===== config.mk =====
export PLATFORM = asap7
export DESIGN_NAME = pixel_compositor
export DESIGN_NICKNAME = d
export VERILOG_FILES = /design/src/rtl/pixel_compositor.sv
export SDC_FILE = /design/constraint.sdc
export NUM_CORES = 1
export LEC_CHECK = 0
export BUFFER_PORTS_ARGS = -buffer_cell BUFx2_ASAP7_75t_R
export CORE_AREA = 1 1 11.4 11.6
export CORNER = TC
export DETAILED_ROUTE_END_ITERATION = 10
export DIE_AREA = 0 0 12.4 12.6
export HOLD_SLACK_MARGIN = 6.0
export SLEW_MARGIN = 20
export SYNTH_ARGS = -nofsm -noshare
export SYNTH_HDL_FRONTEND = slang
export SYNTH_SLANG_ARGS = --single-unit

===== constraint.sdc =====
# times in ps, capacitances in fF
create_clock -name clk -period 395 [get_ports clk]
set_clock_uncertainty 5 [all_clocks]
set_input_delay 98.75 -clock clk [delete_from_list [all_inputs] [get_ports clk]]
set_output_delay 98.75 -clock clk [all_outputs]
set_load 2 [all_outputs]

===== src/rtl/pixel_compositor.sv =====
// pixel_compositor: registered, layered RGB444 compositor for the VGA path.
// It draws, from highest to lowest priority: blanking, the mouse cursor, the
// target layers and a split-screen background. Each screen half has its own
// click-feedback flash tint, held for FLASH_FRAMES frames.
// Ports:
//   clk, rst             pixel clock, synchronous active-high reset
//   h_cnt, valid         current horizontal pixel, active-video flag
//   frame_start          one-cycle pulse at the start of each frame
//   mouse_x              cursor X, used to pick which half a left click flashes
//   mouse_left/right     button levels (edge detected internally)
//   enable_mouse_display current pixel is a cursor pixel; mouse_pixel = its colour
//   enable_target        per-target hit flags; target_color = packed RGB444 per target
//   vga_red/green/blue   registered RGB444 output
//   flash_active         {right, left} flash state
module pixel_compositor #(
  parameter int unsigned H_ACTIVE      = 640,
  parameter int unsigned NUM_TARGETS   = 4,
  parameter int unsigned FLASH_FRAMES  = 8,
  parameter logic [11:0] BG_COLOR      = 12'hfff,
  parameter logic [11:0] FLASH_COLOR_L = 12'hf5f,
  parameter logic [11:0] FLASH_COLOR_R = 12'h5ff
) (
  input  logic                      clk,
  input  logic                      rst,
  input  logic [9:0]                h_cnt,
  input  logic                      valid,
  input  logic                      frame_start,
  input  logic [9:0]                mouse_x,
  input  logic                      mouse_left,
  input  logic                      mouse_right,
  input  logic                      enable_mouse_display,
  input  logic [11:0]               mouse_pixel,
  input  logic [NUM_TARGETS-1:0]    enable_target,
  input  logic [12*NUM_TARGETS-1:0] target_color,
  output logic [3:0]                vga_red,
  output logic [3:0]                vga_green,
  output logic [3:0]                vga_blue,
  output logic [1:0]                flash_active
);

  localparam int unsigned CW       = 12;
  localparam logic [10:0] L_HALF   = 11'(H_ACTIVE / 2);
  localparam logic [10:0] L_END    = 11'(H_ACTIVE);
  localparam logic [7:0]  L_FRAMES = 8'(FLASH_FRAMES);

  typedef enum logic {S_IDLE = 1'b0, S_FLASH = 1'b1} state_t;

  logic          r_left_lvl, r_left_prev, r_right_lvl, r_right_prev;
  logic          w_left_rise, w_right_rise;
  logic [10:0]   w_mouse_x, w_h_cnt;
  logic [1:0]    w_trig;
  state_t        r_state [2];
  state_t        w_state_nxt [2];
  logic [7:0]    r_cnt [2];
  logic [7:0]    w_cnt_nxt [2];
  logic [1:0]    w_flash;
  logic          w_tgt_hit;
  logic [CW-1:0] w_tgt_rgb;
  logic [CW-1:0] w_rgb;
  logic [CW-1:0] r_rgb;

  // Button edge detect: the level is registered first, so a rise is seen one
  // cycle after the button is sampled high.
  always_ff @(posedge clk) begin
    if (rst) begin
      r_left_lvl   <= 1'b0;
      r_left_prev  <= 1'b0;
      r_right_lvl  <= 1'b0;
      r_right_prev <= 1'b0;
    end else begin
      r_left_lvl   <= mouse_left;
      r_left_prev  <= r_left_lvl;
      r_right_lvl  <= mouse_right;
      r_right_prev <= r_right_lvl;
    end
  end

  assign w_left_rise  = r_left_lvl & ~r_left_prev;
  assign w_right_rise = r_right_lvl & ~r_right_prev;
  assign w_mouse_x    = {1'b0, mouse_x};
  assign w_h_cnt      = {1'b0, h_cnt};

  // Left click flashes the half under the cursor; right click flashes both.
  assign w_trig[0] = w_right_rise | (w_left_rise & (w_mouse_x < L_HALF));
  assign w_trig[1] = w_right_rise |
                     (w_left_rise & (w_mouse_x >= L_HALF) & (w_mouse_x < L_END));

  // Flash FSM state register (index 0 = left half, 1 = right half).
  always_ff @(posedge clk) begin
    if (rst) begin
      for (int i = 0; i < 2; i++) begin
        r_state[i] <= S_IDLE;
        r_cnt[i]   <= 8'd0;
      end
    end else begin
      for (int i = 0; i < 2; i++) begin
        r_state[i] <= w_state_nxt[i];
        r_cnt[i]   <= w_cnt_nxt[i];
      end
    end
  end

  // Flash FSM next state: a trigger always reloads and beats a coincident
  // frame_start; otherwise frame_start counts the flash down.
  always_comb begin
    for (int i = 0; i < 2; i++) begin
      w_state_nxt[i] = r_state[i];
      w_cnt_nxt[i]   = r_cnt[i];
      if (w_trig[i]) begin
        w_state_nxt[i] = S_FLASH;
        w_cnt_nxt[i]   = L_FRAMES;
      end else if ((r_state[i] == S_FLASH) && frame_start) begin
        if (r_cnt[i] <= 8'd1) begin
          w_state_nxt[i] = S_IDLE;
          w_cnt_nxt[i]   = 8'd0;
        end else begin
          w_cnt_nxt[i] = r_cnt[i] - 8'd1;
        end
      end
    end
  end

  // Flash FSM outputs.
  always_comb begin
    w_flash = 2'b00;
    for (int i = 0; i < 2; i++) begin
      w_flash[i] = (r_state[i] == S_FLASH);
    end
  end

  assign flash_active = w_flash;

  // Lowest-index target wins: scan from the top so lower indices overwrite.
  always_comb begin
    w_tgt_hit = 1'b0;
    w_tgt_rgb = '0;
    for (int i = NUM_TARGETS - 1; i >= 0; i--) begin
      if (enable_target[i]) begin
        w_tgt_hit = 1'b1;
        w_tgt_rgb = target_color[CW*i +: CW];
      end
    end
  end

  // Layer priority for the current pixel.
  always_comb begin
    w_rgb = 12'h000;
    if (!valid) begin
      w_rgb = 12'h000;
    end else if (enable_mouse_display) begin
      w_rgb = mouse_pixel;
    end else if (w_tgt_hit) begin
      w_rgb = w_tgt_rgb;
    end else if (w_h_cnt < L_HALF) begin
      w_rgb = w_flash[0] ? FLASH_COLOR_L : BG_COLOR;
    end else if (w_h_cnt < L_END) begin
      w_rgb = w_flash[1] ? FLASH_COLOR_R : BG_COLOR;
    end
  end

  // One-cycle pixel pipeline register.
  always_ff @(posedge clk) begin
    if (rst) begin
      r_rgb <= '0;
    end else begin
      r_rgb <= w_rgb;
    end
  end

  assign vga_red   = r_rgb[11:8];
  assign vga_green = r_rgb[7:4];
  assign vga_blue  = r_rgb[3:0];

endmodule


* Word-level counts from Yosys, hierarchy flattened
Memory sizes are Yosys's and may differ from the RTL's.
Cells that the tools add are included.
** Cells by class
- Add/subtract/negate cells :: 2
- Order comparisons :: 7
- Bitwise gates (word level) :: 14
- Reduce and logical (&&, ||, !) cells :: 3
- Muxes and demuxes :: 33
** Operators with widths (number)
- $mux 12 :: 9
- $mux 8 :: 9
- $lt 10x10->1 const B :: 2
- $lt 10x9->1 const B :: 2
- $le 8x1->1 const B :: 2
- $sub 8x1->8 const B :: 2
- $mux 1 :: 15
- $ge 10x9->1 const B :: 1
- $or 1x1->1 :: 6
- $and 1x1->1 :: 5
- $not 1->1 :: 3
- $logic_and 1x1->1 :: 2
- $reduce_or 2->1 :: 1
** Word-level totals
- Output and inout bits :: 14
- Logic and storage cells :: 66
- Flip-flop bits (word level) :: 16
- Memories kept :: 2
- Bits in writable memories :: 18
** Memory list
- r_cnt :: words 2, width 8, rd ports 2, clocked after memory_dff 0, write ports 2, line 54 : logic [7:0] r_cnt [2];
- r_state :: words 2, width 1, rd ports 2, clocked after memory_dff 0, write ports 2, line 52 : state_t r_state [2];

* Longest topological paths before layout
Gate-level depths: netlist (run 1).
- Depth after elaboration :: 7
- Mapped depth :: 5
- Gate-level depth less buffers :: 4

* Least setup slack after synthesis (run 1)
OpenSTA, ideal clock, no wires.
- Path kind :: in2reg
- From :: in enable_target[0]
- To :: reg r_rgb[1]
- Setup time :: 20.1 ps
- Data arrival time :: 249.5 ps
- Path buffers :: 1
- Stages :: 5
- Path slack :: 120.4 ps
- Cell sequence :: BUFx6f OR4x1 OAI21x1 AO221x1 OA211x2
** On the way
- Cells in the longest elaborated chain, start to end :: 3
** RTL lines
- start, declared :: line 33 : input logic [NUM_TARGETS-1:0] enable_target,
- $mux 12 / $mux 1 (equally long branches) :: line 138 : if (enable_target[i]) begin
- $mux 12 (*) :: line 152 : end else if (w_tgt_hit) begin
- $mux 12 (*) :: line 150 : end else if (enable_mouse_display) begin
- end signal, assigned :: line 166 : r_rgb <= w_rgb;
- end, declared :: line 60 : logic [CW-1:0] r_rgb;
Every way passes the cells marked *; elsewhere a longest branch is shown, timed or not.
A chain may end at the register's enable or synchronous reset.

==> results.toml, run 1 <==
[outcome]
outcome = "completed"

[placed_design]
place_area_sq_um = 39.5
routabilityCongestion = 0.564
hpwlAfterDp_um = 593
dp.cells = 419
port_buffers = 92

[yosys]
yosysSeqAreaShare_pct = 31.5
synth_comb_area_leader = "compound AO/OA/AOI/OAI gates"
ys_async_sr_fraction_pct = 0
yosys.area_share.simple_pct = 22.9
synth_nets = 353
synth_warnings = 1
synth_compound_gate_area_share_pct = 35.9
netlist.area_leader.share_pct = 31.5
synthAdderAreaFrac_pct = 0
yosysUniqueCellTypes = 28
synth_common_cells = "INVx1 (40), DFFHQNx1 (34), AO21x1 (27)"
synth_most_common_cell = "INVx1"
netlist_instances = 262
syn-mean-instance-area_sq_um = 0.120
syn-cell-area_sq_um = 31.4
synth_ff_type = "DFFHQNx1"
synth_xor_area_share_pct = 0.510
ys_ff_latch = 34
synth.area.top_cells = "DFFHQNx1 (32%), AOI21x1 (7.8%), AO21x1 (7.5%)"
synth_top_area_cell = "DFFHQNx1"

[critical_path]
path_class = "flop to output pin"
critPathSlowestCell = "DFFHQNx1"
cp-end-kind = "output pin"
worstPathRequired_ps = 291
slowest_delay_ps = 74
worstPathArrival_ps = 198
start_kind = "flop"
worstReg2RegStart = "r_cnt[0][8]"
critical_path.cell_chain = "INVx1, BUFx2"
crit_fanout = 7
crit_start = "r_state[0][1]"

[routing]
routedWlPerCell_um = 1.65
vias_per_cell = 6.06
drt_first_pass_iters = 4
remaining_drc_errors = 0
ant_nets = 0
vias = 2588
postRouteWirelength_um = 705
drt_iter0_drc = 34

[sta]
tns_ps = 0
rsz0062_at_grt = "false"
fin_crit_sh_pct = 76.3
slew-limit-headroom_pct = 67.8
setup_viol_count_final = 0
hold_viol = 0
max_freq_mhz = 3320
maxSlewViolCount = 0
worst_slew_pin_slew_ps = 103
holdWs_ps = 48.6
period_minus_slack_ps = 301

[floorplanning]
ios = 105
dieArea_sq_um = 156
die_w_um = 12.4
die_y_um = 12.6
coreArea_sq_um = 106
initial_core_util_pct = 29.5
fp-row-count = 38

[grt]
track_usage_pct = 5.49
grt_overflow = 0
grt_pass1_wl_um = 1130
grt_max_degree = 25
grt_pass1_vias = 2516

[cts]
path_clk_slew_ps = 34
htreeDepth = 2
tritoncts_num_sinks = 34
clock_latency_ps = 52
post-cts-setup-buffers = 0
cts-root-buf = "BUFx2"
post_cts_resized = 0
ctsLongestPathBuffers = 2
cts_tree = "built"
cts_hold_buf = 0
cts_buffers = 5

[power_and_ir_drop]
powerDensity_mw_per_mm2 = 6460
vdd_drop_max_mv = 2.21
leakage_nw = 33.1

[run]
maxCapViolations = 0

[final_layout]
drive_above_1_share_pct = 42.7
design_area_sq_um = 40.6
final_util_pct = 38.2
syn2layout_area_growth_pct = 29.1
diodes = 0
fin_nets = 441
final_cells = 427

[min_path]
hold_class = "flop to flop"
hold_start = "r_right_lvl"
[area by class of cell]
| class | count | area, sq um |
|---|---|---|
| Fill cell | 551 | 65.8 |
| Sequential cell | 34 | 9.91 |
| Multi-Input combinational cell | 174 | 18.6 |
| Timing Repair Buffer | 94 | 6.88 |
| Inverter | 41 | 1.81 |
| Tap cell | 76 | 2.22 |
| Clock buffer | 8 | 1.12 |
[stage by stage]
step                power [W]  setup slack [ps]
floorplan            0.000159               120
finish               0.000262              93.6
CTS                  0.000264              91.4
global placement     0.000178              86.8
global route         0.000270              83.0
detailed placement   0.000179              86.3
[worst paths after layout]
| check | end | slack, ps | cells past startpoint |
|---|---|---|---|
| worst min register to register | r_right_prev | 49 | 1 |
| worst max-delay path | flash_active[1] | 94 | 2 |
| worst max register to register | r_cnt[0][14] | 148 | 4 |
| worst min-delay path | r_right_prev | 49 | 1 |
[sequential cells by signal, indices dropped and copies added (netlist names)]
name          cells
r_left_prev       1
r_right_lvl       1
r_left_lvl        1
r_cnt            16
r_right_prev      1
r_rgb            12
r_state           2
[layer usage]
layer  global-route usage [%]  vias up  wire (um)
M6                          0        0          0
M5                       1.81        0         29
M4                       4.61       35        116
M7                          0        -          0
M2                       10.7     1276        249
M3                       10.1      171        309
M1                          -     1106          -
[logic make-up after synthesis]
group / after synthesis
AOI/OAI and AO/OA: 95
xor gates and xnor gates: 1
DFF: 34
buffers and inverters: 54
and+or+nand+nor: 78
[placed cells by master (no fill, tap or decap), drive strengths merged, types with 3 or more instances in the layout]
cell type  synthesis  routed
OA21              12      12
DFFHQN            34      34
AO221              7       7
AOI21             21      21
AND5               3       3
NAND2              8       8
NOR2               9       9
OA211              9       9
OR3                4       4
AOI22              4       4
BUF               13     102
OAI22              6       6
INV               41      41
AND3              16      16
AND4              13      13
AND2              20      20
AO21              27      27
AOI221             4       4
[worst max-delay path: cells and delay by family (launching register included)]
family                 cells  cell delay (ps)
buffers and inverters      2               71
DFF                        1               74
[power by group]
group	switching, W	internal (W)
logic	0.0000320	0.0000330
clock network	0.0000351	0.0000530
registers	0.00000301	0.000106
total	0.0000701	0.000192
Note: power is estimated with default switching activity, not from simulation.
==> run 2, diff against run 1 <==
--- a/config.mk
+++ b/config.mk
@@ -5,11 +5,12 @@
 export SDC_FILE = /design/constraint.sdc
 export NUM_CORES = 1
 export LEC_CHECK = 0
+export ABC_AREA = 1
 export BUFFER_PORTS_ARGS = -buffer_cell BUFx2_ASAP7_75t_R
-export CORE_AREA = 1 1 11.4 11.6
+export CORE_AREA = 1 1 12.1 12.3
 export CORNER = TC
 export DETAILED_ROUTE_END_ITERATION = 10
-export DIE_AREA = 0 0 12.4 12.6
+export DIE_AREA = 0 0 13.1 13.3
 export HOLD_SLACK_MARGIN = 6.0
 export SLEW_MARGIN = 20
 export SYNTH_ARGS = -nofsm -noshare
==> constraint.sdc (replaced) <==
# times in ps, capacitances in fF
create_clock -name clk -period 265 [get_ports clk]
set_clock_uncertainty 5 [all_clocks]
set_input_delay 66.25 -clock clk [delete_from_list [all_inputs] [get_ports clk]]
set_output_delay 66.25 -clock clk [all_outputs]
set_load 2 [all_outputs]
==> run 2 against run 1 <==
  * Core utilization decreased by 0.50 points
  * Clock power increased by 93%
  * Worst hold slack got worse by 26 ps
  * Via count increased by 4.7%
  * Combinational power increased by 86%
  * Flip-flop and latch count unchanged
  * Count of clock-buffer cells in the layout decreased by 1
  * First-iteration DRC count decreased by 5.9%
  * Largest cell class unchanged
  * Largest power group is now the clock network
==> results.toml, run 2 <==
[yosys]
netlist.area_leader.share_pct = 27.8
yosysSeqAreaShare_pct = 27.8
yosysUniqueCellTypes = 27
synth_common_cells = "INVx1 (60), AOI21x1 (53), DFFHQNx1 (34)"
syn-mean-instance-area_sq_um = 0.116
ys_ff_latch = 34
synth_ff_type = "DFFHQNx1"
netlist_instances = 307
ys_async_sr_fraction_pct = 0
synth_top_area_cell = "DFFHQNx1"
synth_most_common_cell = "INVx1"
synth_nets = 398
synth.area.top_cells = "DFFHQNx1 (28%), AOI21x1 (17%), OAI21x1 (7.8%)"
syn-cell-area_sq_um = 35.7
synth_warnings = 1

[floorplanning]
dieArea_sq_um = 174
fp-row-count = 41
die_y_um = 13.3
die_w_um = 13.1
initial_core_util_pct = 29.1
coreArea_sq_um = 123
ios = 105

[cts]
ctsLongestPathBuffers = 2
post_cts_resized = 0
path_clk_slew_ps = 24
clock_latency_ps = 57
cts_buffers = 5
post-cts-setup-buffers = 0
cts-root-buf = "BUFx4"
tritoncts_num_sinks = 34
cts_tree = "built"
htreeDepth = 2
cts_hold_buf = 0

[routing]
postRouteWirelength_um = 756
vias_per_cell = 5.56
remaining_drc_errors = 0
vias = 2710
drt_iter0_drc = 32
ant_nets = 0
drt_first_pass_iters = 3
routedWlPerCell_um = 1.55

[min_path]
hold-path-endpoint = "r_left_lvl"
hold_depth = 2
hold_start = "mouse_left"
hold_class = "primary input to flop"

[placed_design]
routabilityCongestion = 0.541
place_area_sq_um = 44.7
hpwlAfterDp_um = 655
dp.cells = 479
port_buffers = 92

[power_and_ir_drop]
netSwitchingPower_w = 0.000131
power.internal_w = 0.000323
combPwrFrac_pct = 26.6
powerDensity_mw_per_mm2 = 9850
leakage_nw = 37.6
p_clk_share_pct = 37.4
p_seq_share_pct = 36.0
switching_share_pct = 28.9
vdd_drop_max_mv = 4.07

[critical_path]
slowest_delay_ps = 62
rrSetupSlack_ps = 43
path_class = "flop to output pin"
cp-end-kind = "output pin"
worstPathArrival_ps = 170
crit_start = "r_state[0][1]"
critical_path.cell_chain = "INVx2, BUFx2"
worstReg2RegStart = "r_cnt[0][11]"
critPathSlowestCell = "DFFHQNx1"
critPathBufInv = 2
cp_top_family = "flip-flops"
crit_fanout = 7
worstPathRequired_ps = 194
r2r-end = "r_cnt[0][15]"
start_kind = "flop"
reg2reg_depth = 6

[final_layout]
final_util_pct = 37.7
fillers = 649
final_common_cell = "BUFx2"
drive_above_1_share_pct = 35.8
diodes = 0
design_area_sq_um = 46.1
most-common-layout-cells = "BUFx2 (92), INVx1 (60), AOI21x1 (53)"
largest_reg_flops = 16
largest-register = "r_cnt"
syn2layout_area_growth_pct = 29.3
fin_nets = 495
reg_top3 = "r_cnt x16, r_rgb x12, r_state x2"
final_cells = 487

[outcome]
outcome = "completed"

[sta]
setup_viol_count_final = 0
slew-limit-headroom_pct = 68.5
max_freq_mhz = 4140
worst_slew_pin_slew_ps = 101
period_minus_slack_ps = 241
tns_ps = 0
fin_crit_sh_pct = 91.1
hold_viol = 0
maxSlewViolCount = 0
rsz0062_at_grt = "false"

[grt]
grt_pass1_wl_um = 1250
track_usage_pct = 5.53
grt_overflow = 0
grt_max_degree = 21
grt_pass1_vias = 2786

[run]
maxCapViolations = 0
## run 2: metal layers
layer  GRT usage, %  vias to the layer above  wire, um
M1                -                     1184         -
M2             11.0                     1351       281
M3             10.2                      142       329
M4             4.32                       33       114
M5             1.98                        0        31
M6                0                        0         0
M7                0                        -         0
## run 2: metrics by stage
| step | power, W | worst slack, ps | hold slack (ps) |
|---|---|---|---|
| after floorplan | 0.000257 | 43.3 | 47.2 |
| after global placement | 0.000291 | 18.2 | 48.9 |
| after detailed placement | 0.000292 | 16.1 | 48.8 |
| after CTS | 0.000458 | 20.8 | 22.4 |
| after global routing | 0.000470 | 15.1 | 19.8 |
| final | 0.000455 | 23.6 | 22.2 |
## run 2: power groups by stage
stage | clock (W) | combinational (W) | sequential (W)
6_report | 0.000170 | 0.000121 | 0.000164
5_1_grt | 0.000178 | 0.000128 | 0.000164
4_1_cts | 0.000172 | 0.000122 | 0.000164
3_5_place_dp | 0 | 0.000122 | 0.000170
3_3_place_gp | 0 | 0.000121 | 0.000170
2_1_floorplan | 0 | 0.0000871 | 0.000170
## run 2: cell families after synthesis
group / Yosys count / share of synthesized area [%]
compound gates: 120 / 37.2
buf+inv: 75 / 11.3
simple gates: 73 / 21.5
flops: 34 / 27.8
xor+xnor: 5 / 2.25
## run 2: layout make-up
| cell class | instances | area (sq um) | area share [%] |
|---|---|---|---|
| multi-input combinational | 198 | 21.8 | 47.1 |
| sequential | 34 | 9.91 | 21.5 |
| timing repair buffer | 102 | 7.70 | 16.7 |
| inverter | 63 | 2.93 | 6.35 |
| tap | 82 | 2.39 | 5.18 |
| clock buffer | 7 | 1.39 | 3.00 |
| clock inverter | 1 | 0.0729 | 0.158 |
## run 2: worst max-delay path by stage
stage	endpoint	slack, ps	cells past startpoint
floorplan	r_cnt[0][5]	43	5
global placement	r_rgb[0]	18	7
detailed placement	r_rgb[3]	16	7
CTS	flash_active[1]	21	2
global route	flash_active[1]	15	2
finish	flash_active[1]	24	2
==> run 3, diff against run 2 <==
--- a/config.mk
+++ b/config.mk
@@ -12,7 +12,8 @@
 export DETAILED_ROUTE_END_ITERATION = 10
 export DIE_AREA = 0 0 13.1 13.3
 export HOLD_SLACK_MARGIN = 6.0
-export SLEW_MARGIN = 20
+export REMOVE_ABC_BUFFERS = 1
+export SLEW_MARGIN = 40
 export SYNTH_ARGS = -nofsm -noshare
 export SYNTH_HDL_FRONTEND = slang
 export SYNTH_SLANG_ARGS = --single-unit
==> run 3 against run 2 <==
  * Total power down 13%
  * Sequential power is essentially flat
  * Final cell count grew 0.41%
  * First-iteration DRC count fell by 56%
  * Critical path type unchanged
==> results.toml, run 3 (same netlist as run 2, synthesis figures left out) <==
[routing]
vias_per_cell = 5.58
drt_first_pass_iters = 4
remaining_drc_errors = 0
ant_nets = 0
routedWlPerCell_um = 1.56
drt_iter0_drc = 14
vias = 2731
postRouteWirelength_um = 761

[min_path]
hold_class = "primary input to flop"

[final_layout]
syn2layout_area_growth_pct = 27.9
final_cells = 489
largest-register = "r_cnt"
drive_above_1_share_pct = 36.1
largest_reg_flops = 16
diodes = 0
reg_top3 = "r_cnt x16, r_rgb x12, r_state x2"
fin_nets = 497
final_common_cell = "BUFx2"
design_area_sq_um = 45.7
most-common-layout-cells = "BUFx2 (93), INVx1 (60), AOI21x1 (53)"

[grt]
grt_overflow = 0
track_usage_pct = 5.67
grt_max_degree = 21
grt_pass1_wl_um = 1280
grt_pass1_vias = 2861

[floorplanning]
die_w_um = 13.1
dieArea_sq_um = 174
die_y_um = 13.3
initial_core_util_pct = 29.1
ios = 105
fp-row-count = 41
coreArea_sq_um = 123

[power_and_ir_drop]
vdd_drop_max_mv = 3.03
powerDensity_mw_per_mm2 = 8700
leakage_nw = 36.5

[cts]
ctsLongestPathBuffers = 2
post-cts-setup-buffers = 0
cts_tree = "built"
clock_latency_ps = 56
htreeDepth = 2
cts_hold_buf = 0
cts_buffers = 5
path_clk_slew_ps = 22
post_cts_resized = 0
cts-root-buf = "BUFx4"
tritoncts_num_sinks = 34

[sta]
max_freq_mhz = 4150
fin_crit_sh_pct = 91.0
tns_ps = 0
finalWorstSetupSlack_ps = 23.8
period_minus_slack_ps = 241
worst_slew_pin_slew_ps = 103
setup_viol_count_final = 0
slew-limit-headroom_pct = 67.9
rsz0062_at_grt = "false"
hold_viol = 0
maxSlewViolCount = 0

[critical_path]
start_kind = "flop"
crit_fanout = 7
critPathBufInv = 2
worstPathRequired_ps = 194
cp_top_family = "flip-flops"
rrSetupSlack_ps = 46
critPathSlowestCell = "DFFHQNx1"
slowest_delay_ps = 61
path_class = "flop to output pin"
cp-end-kind = "output pin"
worstPathArrival_ps = 170
critical_path.cell_chain = "INVx2, BUFx2"

[placed_design]
dp_slack_ps = 21.9
hpwlAfterDp_um = 667
port_buffers = 92
routabilityCongestion = 0.533
place_area_sq_um = 44.7
dp.cells = 481

[outcome]
outcome = "completed"

[run]
maxCapViolations = 0
## run 3: through the flow
stage / hold slack (ps) / utilization [%] / total power [W]
finish: 23.2 / 37.3 / 0.000397
global route: 19.7 / 37.3 / 0.000413
CTS: 21.6 / 37.3 / 0.000402
detailed placement: 49.8 / 36.5 / 0.000293
global placement: 48.7 / 36.5 / 0.000292
floorplan: 47.2 / - / 0.000247
## run 3: area by class of cell
cell class                 count  area, sq um
fill                         639         76.9
multi-input combinational    198         21.8
sequential                    34         9.91
timing repair buffer         104         7.76
inverter                      63         2.93
tap                           82         2.39
clock buffer                   8        0.904
## run 3: report_power, final
group	switching, W	internal, W	total [W]
sequential	0.00000461	0.000159	0.000164
clock	0.0000518	0.0000604	0.000112
combinational	0.0000671	0.0000539	0.000121
total	0.000124	0.000274	0.000397
## run 3: worst paths after layout
check | cells after the start | start | end
max reg2reg | 6 | r_cnt[0][12] | r_cnt[0][8]
min | 2 | mouse_left | r_left_lvl
min reg2reg | 1 | r_cnt[0][7] | r_cnt[0][7]
max | 2 | r_state[0][1] | flash_active[1]
## run 3: layer usage
metal	vias to the layer above	GRT usage, %	routed length, um
M1	1188	-	-
M2	1365	11.8	295
M3	145	10.2	335
M4	33	3.95	100
M5	0	2.17	29
M6	0	0	0
M7	-	0	0
